This run uses the IHP SG13G2 PDK with a modified .lib file. The gates' delay, capacitance and power values were changed, so the results differ from those of the original IHP SG13G2. The other PDK files (.lef, .gds, wire RC) are unchanged.

[config.mk]
export PLATFORM = ihp-sg13g2
export DESIGN_NAME = stream_fifo_mc
export DESIGN_NICKNAME = d
export VERILOG_FILES = /design/src/rtl/stream_fifo_mc_pkg.sv /design/src/rtl/stream_fifo_mc_ctrl.sv /design/src/rtl/stream_fifo_mc.sv
export SDC_FILE = /design/constraint.sdc
export NUM_CORES = 2
export LEC_CHECK = 0
export BUFFER_PORTS_ARGS = -buffer_cell sg13g2_buf_2
export CAP_MARGIN = 10
export CORE_ASPECT_RATIO = 1.25
export CORE_UTILIZATION = 50
export CTS_BUF_LIST = sg13g2_buf_8 sg13g2_buf_16
export DETAILED_ROUTE_END_ITERATION = 16
export GPL_TIMING_DRIVEN = 0
export LIB_FILES = /design/modified/sg13g2_stdcell_typ_1p20V_25C.lib
export PLACE_DENSITY = 0.7
export SETUP_SLACK_MARGIN = 0.3
export SLEW_MARGIN = 25
export SYNTH_ARGS = -nofsm -noshare
export SYNTH_HDL_FRONTEND = slang
export SYNTH_SLANG_ARGS = --single-unit
[constraint.sdc]
create_clock -name clk_i -period 16.9 [get_ports clk_i]
set_clock_uncertainty 0.05 [all_clocks]
set_input_delay 2.535 -clock clk_i [delete_from_list [all_inputs] [get_ports clk_i]]
set_output_delay 2.535 -clock clk_i [all_outputs]
set_load 0.01 [all_outputs]
[src/rtl/stream_fifo_mc_pkg.sv]
// Shared helpers for the multi-channel stream FIFO: derived widths for pointers and channel ids.
package stream_fifo_mc_pkg;

  function automatic int unsigned ptr_width(input int unsigned depth);
    return $clog2(depth);
  endfunction

  // A single-channel instance still needs a 1-bit channel field on the ports.
  function automatic int unsigned ch_width(input int unsigned num_ch);
    return (num_ch > 1) ? $clog2(num_ch) : 1;
  endfunction

endpackage

[src/rtl/stream_fifo_mc_ctrl.sv]
// Per-channel FIFO bookkeeping: read/write pointers with non-power-of-two wrap and occupancy.
module stream_fifo_mc_ctrl import stream_fifo_mc_pkg::*; #(
  parameter int unsigned FifoDepth = 8,
  parameter int unsigned AddrWidth = ptr_width(FifoDepth)
) (
  input  logic                 clk_i,
  input  logic                 rst_i,
  input  logic                 clr_i,
  input  logic                 push_i,
  input  logic                 pop_i,
  output logic [AddrWidth-1:0] wr_ptr_o,
  output logic [AddrWidth-1:0] rd_ptr_o,
  output logic [AddrWidth:0]   count_o,
  output logic                 full_o,
  output logic                 empty_o
);

  localparam logic [AddrWidth-1:0] LastPtr   = AddrWidth'(FifoDepth - 1);
  localparam logic [AddrWidth:0]   FullCount = (AddrWidth + 1)'(FifoDepth);

  logic [AddrWidth-1:0] wr_ptr_q, wr_ptr_d;
  logic [AddrWidth-1:0] rd_ptr_q, rd_ptr_d;
  logic [AddrWidth:0]   count_q, count_d;

  always_comb begin
    wr_ptr_d = wr_ptr_q;
    rd_ptr_d = rd_ptr_q;
    count_d  = count_q;
    if (clr_i) begin
      wr_ptr_d = '0;
      rd_ptr_d = '0;
      count_d  = '0;
    end else begin
      if (push_i) wr_ptr_d = (wr_ptr_q == LastPtr) ? '0 : wr_ptr_q + 1'b1;
      if (pop_i)  rd_ptr_d = (rd_ptr_q == LastPtr) ? '0 : rd_ptr_q + 1'b1;
      if (push_i && !pop_i) begin
        count_d = count_q + 1'b1;
      end else if (!push_i && pop_i) begin
        count_d = count_q - 1'b1;
      end
    end
  end

  always_ff @(posedge clk_i or posedge rst_i) begin
    if (rst_i) begin
      wr_ptr_q <= '0;
      rd_ptr_q <= '0;
      count_q  <= '0;
    end else begin
      wr_ptr_q <= wr_ptr_d;
      rd_ptr_q <= rd_ptr_d;
      count_q  <= count_d;
    end
  end

  assign wr_ptr_o = wr_ptr_q;
  assign rd_ptr_o = rd_ptr_q;
  assign count_o  = count_q;
  assign full_o   = (count_q == FullCount);
  assign empty_o  = (count_q == '0);

endmodule

[src/rtl/stream_fifo_mc.sv]
// Multi-channel streaming FIFO: shared storage, per-channel control, optional fall-through and a
// sticky error for transfers that address a non-existent channel.
module stream_fifo_mc import stream_fifo_mc_pkg::*; #(
  parameter int unsigned DataWidth   = 32,
  parameter int unsigned FifoDepth   = 8,
  parameter int unsigned NumChannels = 4,
  parameter bit          FallThrough = 1'b0,
  parameter int unsigned AddrWidth   = ptr_width(FifoDepth),
  parameter int unsigned ChWidth     = ch_width(NumChannels)
) (
  input  logic                                 clk_i,
  input  logic                                 rst_i,
  input  logic                                 clr_i,
  input  logic [DataWidth-1:0]                 in_data_i,
  input  logic [ChWidth-1:0]                   in_ch_i,
  input  logic                                 in_valid_i,
  output logic                                 in_ready_o,
  input  logic [ChWidth-1:0]                   out_ch_i,
  output logic [DataWidth-1:0]                 out_data_o,
  output logic                                 out_valid_o,
  input  logic                                 out_ready_i,
  input  logic [AddrWidth:0]                   af_thresh_i,
  output logic [NumChannels-1:0]               full_o,
  output logic [NumChannels-1:0]               empty_o,
  output logic [NumChannels-1:0]               almost_full_o,
  output logic [NumChannels*(AddrWidth+1)-1:0] count_o,
  output logic                                 err_o
);

  localparam int unsigned CntWidth = AddrWidth + 1;

  logic [NumChannels-1:0][AddrWidth-1:0] wr_ptr;
  logic [NumChannels-1:0][AddrWidth-1:0] rd_ptr;
  logic [NumChannels-1:0]                full, empty, push, pop;
  logic [DataWidth-1:0]                  mem_q [NumChannels][FifoDepth];

  logic               in_ok, out_ok, bypass, push_fire, pop_fire;
  logic               err_q, err_d;
  logic [ChWidth-1:0] in_sel, out_sel;

  // Widen before comparing so a power-of-two channel count is not a constant compare.
  assign in_ok   = 32'(in_ch_i) < NumChannels;
  assign out_ok  = 32'(out_ch_i) < NumChannels;
  assign in_sel  = in_ok ? in_ch_i : '0;
  assign out_sel = out_ok ? out_ch_i : '0;

  always_comb begin
    bypass      = FallThrough && in_valid_i && in_ok && out_ok && (in_ch_i == out_ch_i) &&
                  empty[out_sel];
    in_ready_o  = ~in_ok | ~full[in_sel];
    out_valid_o = out_ok & (~empty[out_sel] | bypass);
    out_data_o  = '0;
    if (bypass) begin
      out_data_o = in_data_i;
    end else if (out_ok) begin
      out_data_o = mem_q[out_sel][rd_ptr[out_sel]];
    end
    // A bypassed word consumed in the same cycle never touches storage.
    push_fire = in_valid_i & in_ok & ~full[in_sel] & ~(bypass & out_ready_i);
    pop_fire  = out_ready_i & out_ok & ~empty[out_sel];
    err_d     = clr_i ? 1'b0 : (err_q | (in_valid_i & ~in_ok) | (out_ready_i & ~out_ok));
  end

  for (genvar c = 0; c < NumChannels; c++) begin : g_ch
    assign push[c] = push_fire & (in_sel == ChWidth'(c));
    assign pop[c]  = pop_fire & (out_sel == ChWidth'(c));

    stream_fifo_mc_ctrl #(
      .FifoDepth (FifoDepth),
      .AddrWidth (AddrWidth)
    ) u_ctrl (
      .clk_i    (clk_i),
      .rst_i    (rst_i),
      .clr_i    (clr_i),
      .push_i   (push[c]),
      .pop_i    (pop[c]),
      .wr_ptr_o (wr_ptr[c]),
      .rd_ptr_o (rd_ptr[c]),
      .count_o  (count_o[c*CntWidth +: CntWidth]),
      .full_o   (full[c]),
      .empty_o  (empty[c])
    );

    assign almost_full_o[c] = (count_o[c*CntWidth +: CntWidth] >= af_thresh_i);
  end

  always_ff @(posedge clk_i or posedge rst_i) begin
    if (rst_i) begin
      err_q <= 1'b0;
      for (int c = 0; c < NumChannels; c++) begin
        for (int i = 0; i < FifoDepth; i++) begin
          mem_q[c][i] <= '0;
        end
      end
    end else begin
      err_q <= err_d;
      if (push_fire && !clr_i) mem_q[in_sel][wr_ptr[in_sel]] <= in_data_i;
    end
  end

  assign full_o  = full;
  assign empty_o = empty;
  assign err_o   = err_q;

endmodule
[ihp-sg13g2_excerpts/config.mk]
# From ihp-sg13g2/config.mk (excerpt)
# A value set with ?= is a default, which the design's own settings replace.
export DONT_USE_CELLS += \
sg13g2_lgcp_1 \
sg13g2_sighold \
sg13g2_slgcp_1 \
sg13g2_dfrbp_2
export IO_PLACER_V ?= Metal2
export IO_PLACER_H ?= Metal3
export CORE_MARGIN ?= 17.5
export PLACE_DENSITY ?= 0.65
export MIN_ROUTING_LAYER    ?= Metal2
export MAX_ROUTING_LAYER    ?= Metal5
[ihp-sg13g2_excerpts/tech.lef]
# From ihp-sg13g2/lef/sg13g2_tech.lef (excerpt)
LAYER Metal1
  TYPE ROUTING ;
  DIRECTION HORIZONTAL ;
  PITCH 0.42 ;
  WIDTH 0.16 ;
END Metal1
LAYER Metal2
  TYPE ROUTING ;
  DIRECTION VERTICAL ;
  PITCH 0.48 ;
  WIDTH 0.20 ;
END Metal2
LAYER Metal3
  TYPE ROUTING ;
  DIRECTION HORIZONTAL ;
  PITCH 0.42 ;
  WIDTH 0.20 ;
END Metal3
LAYER Metal4
  TYPE ROUTING ;
  DIRECTION VERTICAL ;
  PITCH 0.48 ;
  WIDTH 0.20 ;
END Metal4
LAYER Metal5
  TYPE ROUTING ;
  DIRECTION HORIZONTAL ;
  PITCH 0.42 ;
  WIDTH 0.20 ;
END Metal5
# From ihp-sg13g2/lef/sg13g2_stdcell.lef (excerpt)
SITE CoreSite
  CLASS CORE ;
  SIZE 0.48 BY 3.78 ;
END CoreSite
[ihp-sg13g2_excerpts/setRC.tcl]
# From ihp-sg13g2/setRC.tcl (excerpt)
# kohm/um and pF/um, for estimates until the routed wires are extracted.
set_layer_rc -layer Metal2 -resistance 2.53519E-03 -capacitance 1.69121E-04
set_layer_rc -layer Metal3 -resistance 1.54329E-03 -capacitance 1.82832E-04
set_layer_rc -layer Metal4 -resistance 6.31424E-04 -capacitance 1.66454E-04
set_layer_rc -layer Metal5 -resistance 6.84051E-04 -capacitance 8.57431E-05
set_wire_rc -signal -resistance 2.07259E-03 -capacitance 1.73072E-04
set_wire_rc -clock -resistance 2.48603E-03 -capacitance 1.44812E-04
[ihp-sg13g2_excerpts/modified/cells.lib]
/* modified .lib (not the original values) */
/* An excerpt, not the whole library; the values are the modified ones that the flow read. It holds,
   for a selection of cell families, the type with the most instances after synthesis. Some cells of
   the worst setup path after synthesis are included. Some of that path's arcs have their delay
   table, with only the index points near the path's slews and loads. Further tables are examples,
   with their first few index points only. Other cells, attributes and tables are omitted. */
/* /design/modified/sg13g2_stdcell_typ_1p20V_25C.lib (modified) */
library (sg13g2_stdcell_typ_1p20V_25C) {
  delay_model : table_lookup;
  capacitive_load_unit (1,pf);
  leakage_power_unit : "1pW";
  time_unit : "1ns";
  voltage_unit : "1V";
  input_threshold_pct_fall : 50;
  input_threshold_pct_rise : 50;
  nom_voltage : 1.2;
  output_threshold_pct_fall : 50;
  output_threshold_pct_rise : 50;
  slew_lower_threshold_pct_fall : 20;
  slew_lower_threshold_pct_rise : 20;
  slew_upper_threshold_pct_fall : 80;
  slew_upper_threshold_pct_rise : 80;
  power_lut_template (POWER_7x7ds1) {
    variable_1 : input_transition_time;
    variable_2 : total_output_net_capacitance;
  }
  lu_table_template (TIMING_DELAY_7x7ds1) {
    variable_1 : input_net_transition;
    variable_2 : total_output_net_capacitance;
  }
  power_lut_template (passive_POWER_7x1ds1) {
    variable_1 : input_transition_time;
  }
  cell (sg13g2_a21oi_1) {
    area : 9.072;
    cell_leakage_power : 161.413;
    pin (Y) {
      direction : "output";
      function : "!((A1*A2)+B1)";
      timing () {
        related_pin : "A1";
        timing_sense : negative_unate;
        timing_type : combinational;
        cell_rise (TIMING_DELAY_7x7ds1) {
          index_1 ("0.0186, 0.0966");
          index_2 ("0.001, 0.0234");
          values ( \
            "0.0314298, 0.119731", \
            "0.048674, 0.141479" \
          );
        }
      }
    }
    pin (A1) {
      direction : "input";
      capacitance : 0.00337559;
      rise_capacitance : 0.00334423;
      fall_capacitance : 0.00340695;
    }
    pin (A2) {
      direction : "input";
      capacitance : 0.00341543;
      rise_capacitance : 0.00346732;
      fall_capacitance : 0.00336354;
    }
    pin (B1) {
      direction : "input";
      capacitance : 0.00322368;
      rise_capacitance : 0.00330266;
      fall_capacitance : 0.00314472;
    }
  }
  cell (sg13g2_and2_1) {
    area : 9.072;
    cell_leakage_power : 159.628;
    pin (X) {
      direction : "output";
      function : "(A*B)";
      timing () {
        related_pin : "A";
        timing_sense : positive_unate;
        timing_type : combinational;
        cell_rise (TIMING_DELAY_7x7ds1) {
          index_1 ("0.0186, 0.0966, 0.174");
          index_2 ("0.001, 0.0234");
          values ( \
            "0.0450823, 0.0918558", \
            "0.0669713, 0.114407", \
            "0.0813355, 0.129333" \
          );
        }
      }
    }
    pin (A) {
      direction : "input";
      capacitance : 0.00292394;
      rise_capacitance : 0.00292603;
      fall_capacitance : 0.00292185;
    }
    pin (B) {
      direction : "input";
      capacitance : 0.00291654;
      rise_capacitance : 0.00297792;
      fall_capacitance : 0.00285515;
    }
  }
  cell (sg13g2_buf_1) {
    area : 7.2576;
    cell_leakage_power : 135.69;
    pin (X) {
      direction : "output";
      function : "A";
      internal_power () {
        related_pin : "A";
        rise_power (POWER_7x7ds1) {
          index_1 ("0.0186, 0.0966");
          index_2 ("0.001, 0.0234, 0.039");
          values ( \
            "0.00691445, 0.00741055, 0.00739781", \
            "0.00658609, 0.00699272, 0.00708565" \
          );
        }
      }
    }
    pin (A) {
      direction : "input";
      capacitance : 0.00219549;
      rise_capacitance : 0.00222395;
      fall_capacitance : 0.00216703;
    }
  }
  cell (sg13g2_buf_2) {
    area : 9.072;
    pin (X) {
      direction : "output";
      function : "A";
      timing () {
        related_pin : "A";
        timing_sense : positive_unate;
        timing_type : combinational;
        cell_rise (TIMING_DELAY_7x7ds1) {
          index_1 ("0.0186, 0.0966");
          index_2 ("0.001, 0.0468, 0.078, 0.1296, 0.216");
          values ( \
            "0.0381264, 0.0858174, 0.115578, 0.164504, 0.246374", \
            "0.0635857, 0.112012, 0.141739, 0.190632, 0.272344" \
          );
        }
      }
    }
    pin (A) {
      direction : "input";
      capacitance : 0.00254068;
      rise_capacitance : 0.00258311;
      fall_capacitance : 0.00249825;
    }
  }
  cell (sg13g2_buf_4) {
    area : 14.5152;
    pin (X) {
      direction : "output";
      function : "A";
      timing () {
        related_pin : "A";
        timing_sense : positive_unate;
        timing_type : combinational;
        cell_rise (TIMING_DELAY_7x7ds1) {
          index_1 ("0.0186, 0.0966, 0.174");
          index_2 ("0.001, 0.0936");
          values ( \
            "0.0481866, 0.099601", \
            "0.0765422, 0.128761", \
            "0.0966069, 0.150507" \
          );
        }
      }
    }
    pin (A) {
      direction : "input";
      capacitance : 0.00359109;
      rise_capacitance : 0.00374342;
      fall_capacitance : 0.00343876;
    }
  }
  cell (sg13g2_dfrbpq_1) {
    area : 48.9888;
    cell_leakage_power : 944.455;
    pin (Q) {
      direction : "output";
      function : "IQ";
      timing () {
        related_pin : "CLK";
        timing_sense : non_unate;
        timing_type : rising_edge;
        cell_rise (TIMING_DELAY_7x7ds1) {
          index_1 ("0.0186, 0.0966");
          index_2 ("0.001, 0.0234, 0.039");
          values ( \
            "0.139118, 0.197185, 0.235736", \
            "0.172556, 0.231135, 0.269789" \
          );
        }
      }
    }
    pin (CLK) {
      direction : "input";
      capacitance : 0.00268659;
      rise_capacitance : 0.00288027;
      fall_capacitance : 0.00246063;
      internal_power () {
        rise_power (passive_POWER_7x1ds1) {
          index_1 ("0.0186, 0.0966");
          values ( \
            "0.0124829, 0.0120464" \
          );
        }
      }
    }
    pin (D) {
      direction : "input";
      capacitance : 0.00137703;
      rise_capacitance : 0.00136724;
      fall_capacitance : 0.00138683;
    }
    pin (RESET_B) {
      direction : "input";
      capacitance : 0.00493406;
      rise_capacitance : 0.00494369;
      fall_capacitance : 0.00492603;
    }
    ff (IQ,IQN) {
      clear : "RESET_B'";
      clocked_on : "CLK";
      next_state : "D";
    }
  }
  cell (sg13g2_inv_1) {
    area : 5.4432;
    cell_leakage_power : 88.2045;
    pin (Y) {
      direction : "output";
      function : "!(A)";
      timing () {
        related_pin : "A";
        timing_sense : negative_unate;
        timing_type : combinational;
        cell_rise (TIMING_DELAY_7x7ds1) {
          index_1 ("0.0186, 0.0966, 0.174");
          index_2 ("0.001, 0.0234");
          values ( \
            "0.0164518, 0.0679175", \
            "0.0318667, 0.101903", \
            "0.0395674, 0.128824" \
          );
        }
      }
    }
    pin (A) {
      direction : "input";
      capacitance : 0.00324022;
      rise_capacitance : 0.0032987;
      fall_capacitance : 0.00318175;
    }
  }
  cell (sg13g2_mux2_1) {
    area : 18.144;
    cell_leakage_power : 253.729;
    pin (X) {
      direction : "output";
      function : "(!S*A0)+(S*A1)";
      timing () {
        related_pin : "A1";
        timing_sense : positive_unate;
        timing_type : combinational;
        cell_fall (TIMING_DELAY_7x7ds1) {
          index_1 ("0.0186, 0.0966");
          index_2 ("0.001, 0.0234");
          values ( \
            "0.0659556, 0.116802", \
            "0.087499, 0.139017" \
          );
        }
      }
      internal_power () {
        related_pin : "S";
        rise_power (POWER_7x7ds1) {
          index_1 ("0.0186, 0.0966");
          index_2 ("0.001, 0.0234");
          values ( \
            "0.0087137, 0.00907908", \
            "0.00862601, 0.00897286" \
          );
        }
      }
    }
    pin (A0) {
      direction : "input";
      capacitance : 0.00266933;
      rise_capacitance : 0.00271009;
      fall_capacitance : 0.00262856;
    }
    pin (A1) {
      direction : "input";
      capacitance : 0.00276923;
      rise_capacitance : 0.00280982;
      fall_capacitance : 0.00272863;
    }
    pin (S) {
      direction : "input";
      capacitance : 0.0048483;
      rise_capacitance : 0.00489273;
      fall_capacitance : 0.00480387;
    }
  }
  cell (sg13g2_mux4_1) {
    area : 38.1024;
    pin (X) {
      direction : "output";
      function : "(A0*(!S0*!S1))+(A1*(S0*!S1))+(A2*(!S0*S1))+(A3*(S0*S1))";
      timing () {
        related_pin : "A0";
        timing_sense : positive_unate;
        timing_type : combinational;
        cell_fall (TIMING_DELAY_7x7ds1) {
          index_1 ("0.0186, 0.0966");
          index_2 ("0.001, 0.0234");
          values ( \
            "0.108873, 0.162653", \
            "0.130559, 0.184602" \
          );
        }
      }
    }
    pin (A0) {
      direction : "input";
      capacitance : 0.0026711;
      rise_capacitance : 0.00271284;
      fall_capacitance : 0.00262936;
    }
    pin (A1) {
      direction : "input";
      capacitance : 0.00264935;
      rise_capacitance : 0.00268853;
      fall_capacitance : 0.00261018;
    }
    pin (A2) {
      direction : "input";
      capacitance : 0.00266981;
      rise_capacitance : 0.00270989;
      fall_capacitance : 0.00262973;
    }
    pin (A3) {
      direction : "input";
      capacitance : 0.0027291;
      rise_capacitance : 0.00276805;
      fall_capacitance : 0.00269013;
    }
    pin (S0) {
      direction : "input";
      capacitance : 0.00791883;
      rise_capacitance : 0.00943743;
      fall_capacitance : 0.00640022;
    }
    pin (S1) {
      direction : "input";
      capacitance : 0.00481733;
      rise_capacitance : 0.00487037;
      fall_capacitance : 0.00476429;
    }
  }
  cell (sg13g2_nand2_1) {
    area : 7.2576;
    cell_leakage_power : 95.0574;
    pin (Y) {
      direction : "output";
      function : "!(A*B)";
      timing () {
        related_pin : "A";
        timing_sense : negative_unate;
        timing_type : combinational;
        cell_rise (TIMING_DELAY_7x7ds1) {
          index_1 ("0.0186, 0.0966, 0.174");
          index_2 ("0.001, 0.0234");
          values ( \
            "0.0127221, 0.0486418", \
            "0.0244751, 0.0725273", \
            "0.0303404, 0.0914525" \
          );
        }
      }
    }
    pin (A) {
      direction : "input";
      capacitance : 0.00271277;
      rise_capacitance : 0.00275198;
      fall_capacitance : 0.00267357;
    }
    pin (B) {
      direction : "input";
      capacitance : 0.00279943;
      rise_capacitance : 0.00291027;
      fall_capacitance : 0.00268859;
    }
  }
  cell (sg13g2_nor2_1) {
    area : 7.2576;
    cell_leakage_power : 105.313;
    pin (Y) {
      direction : "output";
      function : "!(A+B)";
      timing () {
        related_pin : "A";
        timing_sense : negative_unate;
        timing_type : combinational;
        cell_rise (TIMING_DELAY_7x7ds1) {
          index_1 ("0.0186, 0.0966, 0.174");
          index_2 ("0.001, 0.0234, 0.039");
          values ( \
            "0.04027, 0.166, 0.252188", \
            "0.0629862, 0.195878, 0.282356", \
            "0.0753293, 0.221948, 0.309529" \
          );
        }
      }
    }
    pin (A) {
      direction : "input";
      capacitance : 0.00325353;
      rise_capacitance : 0.00322303;
      fall_capacitance : 0.00328402;
    }
    pin (B) {
      direction : "input";
      capacitance : 0.00312339;
      rise_capacitance : 0.00320226;
      fall_capacitance : 0.00304451;
    }
  }
  cell (sg13g2_o21ai_1) {
    area : 9.072;
    cell_leakage_power : 231.751;
    pin (Y) {
      direction : "output";
      function : "!((A1+A2)*B1)";
      timing () {
        related_pin : "A1";
        timing_sense : negative_unate;
        timing_type : combinational;
        cell_rise (TIMING_DELAY_7x7ds1) {
          index_1 ("0.0186, 0.0966");
          index_2 ("0.001, 0.0234, 0.039");
          values ( \
            "0.0414417, 0.138649, 0.20521", \
            "0.0591159, 0.15874, 0.225477" \
          );
        }
      }
    }
    pin (A1) {
      direction : "input";
      capacitance : 0.00300068;
      rise_capacitance : 0.00308312;
      fall_capacitance : 0.00291824;
    }
    pin (A2) {
      direction : "input";
      capacitance : 0.00297313;
      rise_capacitance : 0.00313951;
      fall_capacitance : 0.00280676;
    }
    pin (B1) {
      direction : "input";
      capacitance : 0.00285657;
      rise_capacitance : 0.00293666;
      fall_capacitance : 0.00277648;
    }
  }
  cell (sg13g2_or3_1) {
    area : 12.7008;
    cell_leakage_power : 110.95;
    pin (X) {
      direction : "output";
      function : "(A+B+C)";
      timing () {
        related_pin : "A";
        timing_sense : positive_unate;
        timing_type : combinational;
        cell_rise (TIMING_DELAY_7x7ds1) {
          index_1 ("0.0186, 0.0966, 0.174");
          index_2 ("0.001, 0.0234, 0.039");
          values ( \
            "0.0581008, 0.118977, 0.158316", \
            "0.0948978, 0.156129, 0.195432", \
            "0.119915, 0.182129, 0.221398" \
          );
        }
      }
    }
    pin (A) {
      direction : "input";
      capacitance : 0.00308713;
      rise_capacitance : 0.00309972;
      fall_capacitance : 0.00307456;
    }
    pin (B) {
      direction : "input";
      capacitance : 0.00300788;
      rise_capacitance : 0.00305161;
      fall_capacitance : 0.00296415;
    }
    pin (C) {
      direction : "input";
      capacitance : 0.00285967;
      rise_capacitance : 0.00297427;
      fall_capacitance : 0.00274507;
    }
  }
  cell (sg13g2_tielo) {
    area : 7.2576;
    cell_leakage_power : 108.754;
    pin (L_LO) {
      direction : "output";
      function : "0";
    }
  }
  cell (sg13g2_xnor2_1) {
    area : 14.5152;
    cell_leakage_power : 241.511;
    pin (Y) {
      direction : "output";
      function : "!(A^B)";
      timing () {
        related_pin : "A";
        timing_sense : non_unate;
        timing_type : combinational;
        cell_rise (TIMING_DELAY_7x7ds1) {
          index_1 ("0.0186, 0.0966, 0.174");
          index_2 ("0.001, 0.0234, 0.039");
          values ( \
            "0.0342695, 0.117441, 0.174099", \
            "0.0516208, 0.137707, 0.194594", \
            "0.0623997, 0.155211, 0.212589" \
          );
        }
      }
    }
    pin (A) {
      direction : "input";
      capacitance : 0.00517205;
      rise_capacitance : 0.00520258;
      fall_capacitance : 0.00514151;
    }
    pin (B) {
      direction : "input";
      capacitance : 0.00468125;
      rise_capacitance : 0.00470084;
      fall_capacitance : 0.00466165;
    }
  }
}
The following results are with the modified .lib, not the original.
== Word-level counts from Yosys, hierarchy flattened ==
Index checks and enable logic that the tools add are counted.

* $add $sub $neg: 16
* $lt $le $gt $ge: 12
* Eq/ne operators: 18
* Multiplexer cells: 56
* Bitwise operators: 16
* Reduce and logical (&&, ||, !) cells: 38

{| class="wikitable"
|+ Operators with widths
! cell !! number
|-
| $bwmux 1024 || 1
|-
| $mux 256 || 3
|-
| $bmux 256 s2 || 1
|-
| $demux 256 s2 || 1
|-
| $bmux 32 s3 || 1
|-
| $demux 32 s3 || 1
|-
| $mux 32 || 3
|-
| $mux 3 || 26
|-
| $mux 4 || 12
|-
| $add 3x1->3 const B || 8
|-
| $eq 3x3->1 const B || 8
|-
| $add 4x1->4 const B || 4
|-
| $eq 4x4->1 const B || 4
|-
| $ge 4x4->1 || 4
|-
| $logic_not 4->1 || 4
|-
| $reduce_bool 2->1 || 8
|-
| $sub 4x1->4 const B || 4
|-
| $bmux 3 s2 || 2
|-
| $reduce_bool 3->1 || 4
|-
| $logic_and 1x1->1 || 11
|-
| $and 1x1->1 || 10
|-
| $logic_not 1->1 || 9
|-
| $eq 2x2->1 const B || 4
|-
| $ge 4x4->1 const B || 2
|-
| 11 further kinds || 21
|}

* Flip-flop bits (word level): 1065
* Input port bits: 45
* Output and inout bits: 63
* Word-level logic and storage cells: 201

== Logic depth before layout (Yosys ltp) ==
* Depth after elaboration: 11
* Mapped depth: 10
* Depth with buffers taken out: 6

== Modules after synthesis ==
From an unflattened synthesis, not the netlist that was laid out.

* Cells, all modules: 3061
* Area, all modules: 90144.7 um^2

{| class="wikitable"
|+ Modules (own cells, without submodules)
! module !! instances !! cells an instance !! area each (um^2) !! seq. area each (um^2)
|-
| stream_fifo_mc || 1 || 2865 || 86552.3 || 50164.5
|-
| stream_fifo_mc_ctrl || 4 || 49 || 898.1 || 489.9
|}

== Worst setup path after synthesis ==
OpenSTA, ideal clock, no wires.

* Kind: input to output
* Start point: in out_ch_i[0]
* End point: out out_data_o[21]
* Arrival time: 3.250 ns
* Required time: 14.315 ns
* Setup slack: 11.065 ns
* Cell stages on the path: 7
* Path buffers: 4
* Cell sequence: buf_2 > buf_4 > buf_2 > buf_2 > mux4_1 > mux4_1 > mux2_1

* Cells in the longest elaborated chain, start to end: 7
* Elaborated cells on any way between the ends: 10
* Those cells by class: mux: 8; bitwise: 2

{| class="wikitable"
|+ RTL lines
! item !! RTL line !! source
|-
| from (decl) || stream_fifo_mc.sv:18 || <nowiki>input logic [ChWidth-1:0] out_ch_i,</nowiki>
|-
| $not 2->3 (implied by the code) || stream_fifo_mc.sv:56 || <nowiki>out_data_o = mem_q[out_sel][rd_ptr[out_sel]];</nowiki>
|-
| $bmux 256 s2 || stream_fifo_mc.sv:56 ||
|-
| $mux 256 (implied by the code) (2 in a row) || stream_fifo_mc.sv:56 ||
|-
| $bmux 32 s3 * || stream_fifo_mc.sv:56 ||
|-
| $mux 32 (implied by the code) * (2 in a row) || stream_fifo_mc.sv:56 ||
|-
| to (decl) || stream_fifo_mc.sv:19 || <nowiki>output logic [DataWidth-1:0] out_data_o,</nowiki>
|}

Mark *: on every way between the ends. The rest lies on a longest branch, timed or not. The select of a mux whose other input is x is not followed.

== Worst setup path after layout ==
* Start point: in out_ch_i[0]
* End point: out out_data_o[18]

Same word-level chain as after synthesis.

== Cells and area after synthesis, for the excerpt's cell types ==
{| class="wikitable"
|+ Cells by type
! library cell !! number !! area (um^2)
|-
| mux2_1 || 1067 || 19359.6
|-
| dfrbpq_1 || 1064 || 52124.1
|-
| mux4_1 || 327 || 12459.5
|-
| buf_1 || 191 || 1386.2
|-
| buf_4 || 72 || 1045.1
|-
| buf_2 || 68 || 616.9
|-
| nor2_1 || 60 || 435.5
|-
| xnor2_1 || 21 || 304.8
|-
| and2_1 || 20 || 181.4
|-
| nand2_1 || 17 || 123.4
|-
| a21oi_1 || 10 || 90.7
|-
| inv_1 || 10 || 54.4
|-
| o21ai_1 || 8 || 72.6
|-
| or3_1 || 2 || 25.4
|-
| tielo || 1 || 7.3
|-
| types not in the excerpt (25) || 196 || 3641.4
|-
| all cells || 3134 || 91928.3
|}

== Slew, load and delay along the worst setup path after synthesis ==
OpenSTA, ideal clock, no wires.

* Kind: input to output
* Input arrival: 2.5350 ns

{| class="wikitable"
|+ Arc by arc
! library cell !! timing arc !! edges !! slew at the input (ns) !! fanout !! load capacitance (pF) !! cell delay (ns)
|-
| buf_2 || A to X || rise to rise || 0.0000 || 7 || 0.0282 || 0.0603
|-
| buf_4 || A to X || rise to rise || 0.0459 || 8 || 0.0246 || 0.0713
|-
| buf_2 || A to X || rise to rise || 0.0289 || 8 || 0.0262 || 0.0677
|-
| buf_2 || A to X || rise to rise || 0.0436 || 10 || 0.0944 || 0.1395
|-
| mux4_1 || S0 to X || rise to fall || 0.1362 || 1 || 0.0026 || 0.1722
|-
| mux4_1 || A0 to X || fall to fall || 0.0261 || 1 || 0.0027 || 0.1151
|-
| mux2_1 || A1 to X || fall to fall || 0.0263 || 1 || 0.0100 || 0.0885
|}

* Arrival time: 3.2497 ns
* Required time: 14.3150 ns
* Setup slack: 11.0653 ns

The following results are with the modified .lib, not the original.
==> impl_metrics.json <==
{
  "place_worst_setup_slack_ns": 10.22,
  "drv_slew": 0,
  "gr-total-overflow": 0,
  "cts.repair.resized": 0,
  "synth.top_cell.area_share_pct": 56.7,
  "drv_fanout": 1,
  "cts_hold_buf": 0,
  "p_leak_uw": 10.2,
  "final_nets": 3894,
  "num_io_pins": 108,
  "grt_pass1_wl_mm": 321,
  "yosys.area.top_type": "dfrbpq_1",
  "dr.pass1.iters": 5,
  "cts.htree.levels": 5,
  "tightest_slew_ns": 0.503,
  "ys.flop_type": "dfrbpq_1",
  "grt_usage_pct": 13.7,
  "avgSynthCellArea_sq_um": 29.3,
  "crit_arrival_ns": 4.14,
  "syn_nets": 3179,
  "p_comb_share_pct": 6.0,
  "final_cell_mix": "1067 x mux2_1, 1064 x dfrbpq_1, 659 x buf_1",
  "wl_metal2_mm": 124,
  "worstPathCellList": "buf_2, buf_4, buf_2, buf_1, buf_2, buf_1, mux4_1, mux4_1, mux2_1, buf_2",
  "synthCells": 3134,
  "path_common_cell": "buf_2",
  "p_seq_share_pct": 56.5,
  "start_util_pct": 50.4,
  "grt_max_degree": 17,
  "cp_max_fo": 8,
  "drv_cap": 0,
  "critPathLaunchType": "input pin",
  "num_vias": 31663,
  "switching_share_pct": 14.1,
  "root_buffer": "buf_16",
  "internal-power_uw": 6270,
  "holdWs_ns": 0.201,
  "cp.required_ns": 14.32,
  "seq_area_frac_synth_pct": 56.7,
  "drt_iter0_drc": 2364,
  "portBuffers": 63,
  "powerDensity_mw_per_mm2": 70.0,
  "die_w_microns": 419,
  "yosysWarnings": 1,
  "setup_tns_ns": 0,
  "clk_pin_slew_ns": 0.02,
  "cts_max_path_buffers": 4,
  "taps": 0,
  "hpwlAfterDp_mm": 179,
  "die_height_microns": 514,
  "finalWorstSetupSlack_ns": 10.17,
  "cts_setup_buffers": 0,
  "path_class": "in2out",
  "switchingPower_uw": 1030,
  "hold_class": "reg2reg",
  "slew_headroom_pct": 79.9,
  "clkPwrFrac_pct": 37.5,
  "routed_wl_mm": 232,
  "rsz0062_at_grt": "no",
  "syn_to_final_growth_pct": 13.5,
  "synth_area_sq_mm": 0.0919,
  "drive_gt1_share_pct": 13.0,
  "outcome": "finished with violations",
  "fp-row-count": 126,
  "setup-violations-final": 0,
  "violations": "max-fanout violations",
  "synth.area.top_cells": "dfrbpq_1 57%, mux2_1 21%, mux4_1 14%, buf_1 1.5%, buf_8 1.4%",
  "via_per_inst": 8.22,
  "hold_viol": 0,
  "ant_nets": 0,
  "antenna_found_initial": 0,
  "final_common_cell": "mux2_1",
  "fin_crit_sh_pct": 39.8,
  "cts_tree": "done",
  "grt_pass1_vias": 32816,
  "ir_drop_mv": 2.70,
  "clkLatencyLatePin_ns": 0.27,
  "wl_metal4_mm": 11.7,
  "die-area_sq_mm": 0.215,
  "slowest_stage": "buf_1",
  "drcViolationCount": 0,
  "critPathTopFamily": "buffers and inverters",
  "slowest_delay_ns": 0.35,
  "min_period_ns": 6.73,
  "final_core_util_pct": 57.2,
  "wl_metal3_mm": 96.7,
  "max_freq_ghz": 0.149,
  "place_congestion": 0.466,
  "cp-end-kind": "output pin",
  "wl_per_cell_microns": 60.3,
  "path_buf_inv": 7,
  "cts_sinks": 1064,
  "num_antenna_cells": 0,
  "ys_ff_latch": 1064,
  "numCtsBuffers": 182,
  "core_sq_mm": 0.182,
  "power_uw": 7310,
  "synth_cell_type_count": 40
}
synthesized netlist by cell type, types with 11 or more instances:
cell type     n
nor2b_1      11
mux4_1      327
buf_4        72
nand2_1      17
xnor2_1      21
mux2_1     1067
nor2_1       60
buf_1       191
dfrbpq_1   1064
buf_8        55
and2_1       20
buf_16       19
buf_2        68
nand2b_1     11
xor2_1       14
power by group through the flow:
| stage | logic, uW | registers (uW) | clock network, uW |
|---|---|---|---|
| 2_1_floorplan | 292 | 4300 | 0 |
| 3_3_place_gp | 392 | 4370 | 0 |
| 4_1_cts | 437 | 4120 | 2720 |
| 5_1_grt | 462 | 4130 | 2810 |
| 6_report | 438 | 4130 | 2740 |
| 3_5_place_dp | 433 | 4140 | 0 |
kinds of logic after synthesis:
group | count (synthesis) | share of synthesized area, %
multiplexers | 1394 | 34.6
flip-flops | 1064 | 56.7
buffers and inverters | 416 | 5.74
AND/OR/NAND/NOR | 194 | 2.04
XOR/XNOR | 35 | 0.553
AO/OA/AOI/OAI | 30 | 0.349
other | 1 | 0.00789
registers in the layout (all words and copies together) (netlist names):
name	flops
g_ch.u_ctrl.rd_ptr_o	12
g_ch.u_ctrl.count_o	16
mem_q	1024
g_ch.u_ctrl.wr_ptr_o	12
layer usage:
layer,share of wire [%],global-route usage [%],vias to the layer above
Metal4,5.0,1.25,4
Metal1,-,-,14213
Metal3,42,20.3,1047
Metal2,53,34.7,16399
Metal5,0.017,0,-
cell type report:
type | count | area, sq um
clock buffer | 187 | 8480
timing repair buffer | 531 | 3970
inverter | 11 | 65.3
buffer | 405 | 5210
fill | 8406 | 78100
tie | 1 | 7.26
sequential | 1064 | 52100
multi-input combinational | 1653 | 34500
through the flow:
step	instance area [sq um]	std cells
6_report	104000	3852
5_1_grt	104000	3852
2_1_floorplan	91900	3134
3_3_place_gp	92500	3197
4_1_cts	104000	3852
3_5_place_dp	95900	3665
path summary, 6_finish.rpt:
path	startpoint	to	slack [ns]	cells past startpoint
max reg2reg	g_ch[1].u_ctrl.count_o[0]	mem_q[561]	15.18	11
min reg2reg	mem_q[289]	mem_q[289]	0.20	1
max in group asynchronous	rst_i	mem_q[415]	13.27	9
max	out_ch_i[0]	out_data_o[18]	10.17	10
min	mem_q[289]	mem_q[289]	0.20	1
min in group asynchronous	rst_i	mem_q[935]	2.84	4
No activity file was read; power rests on OpenSTA's default activity.
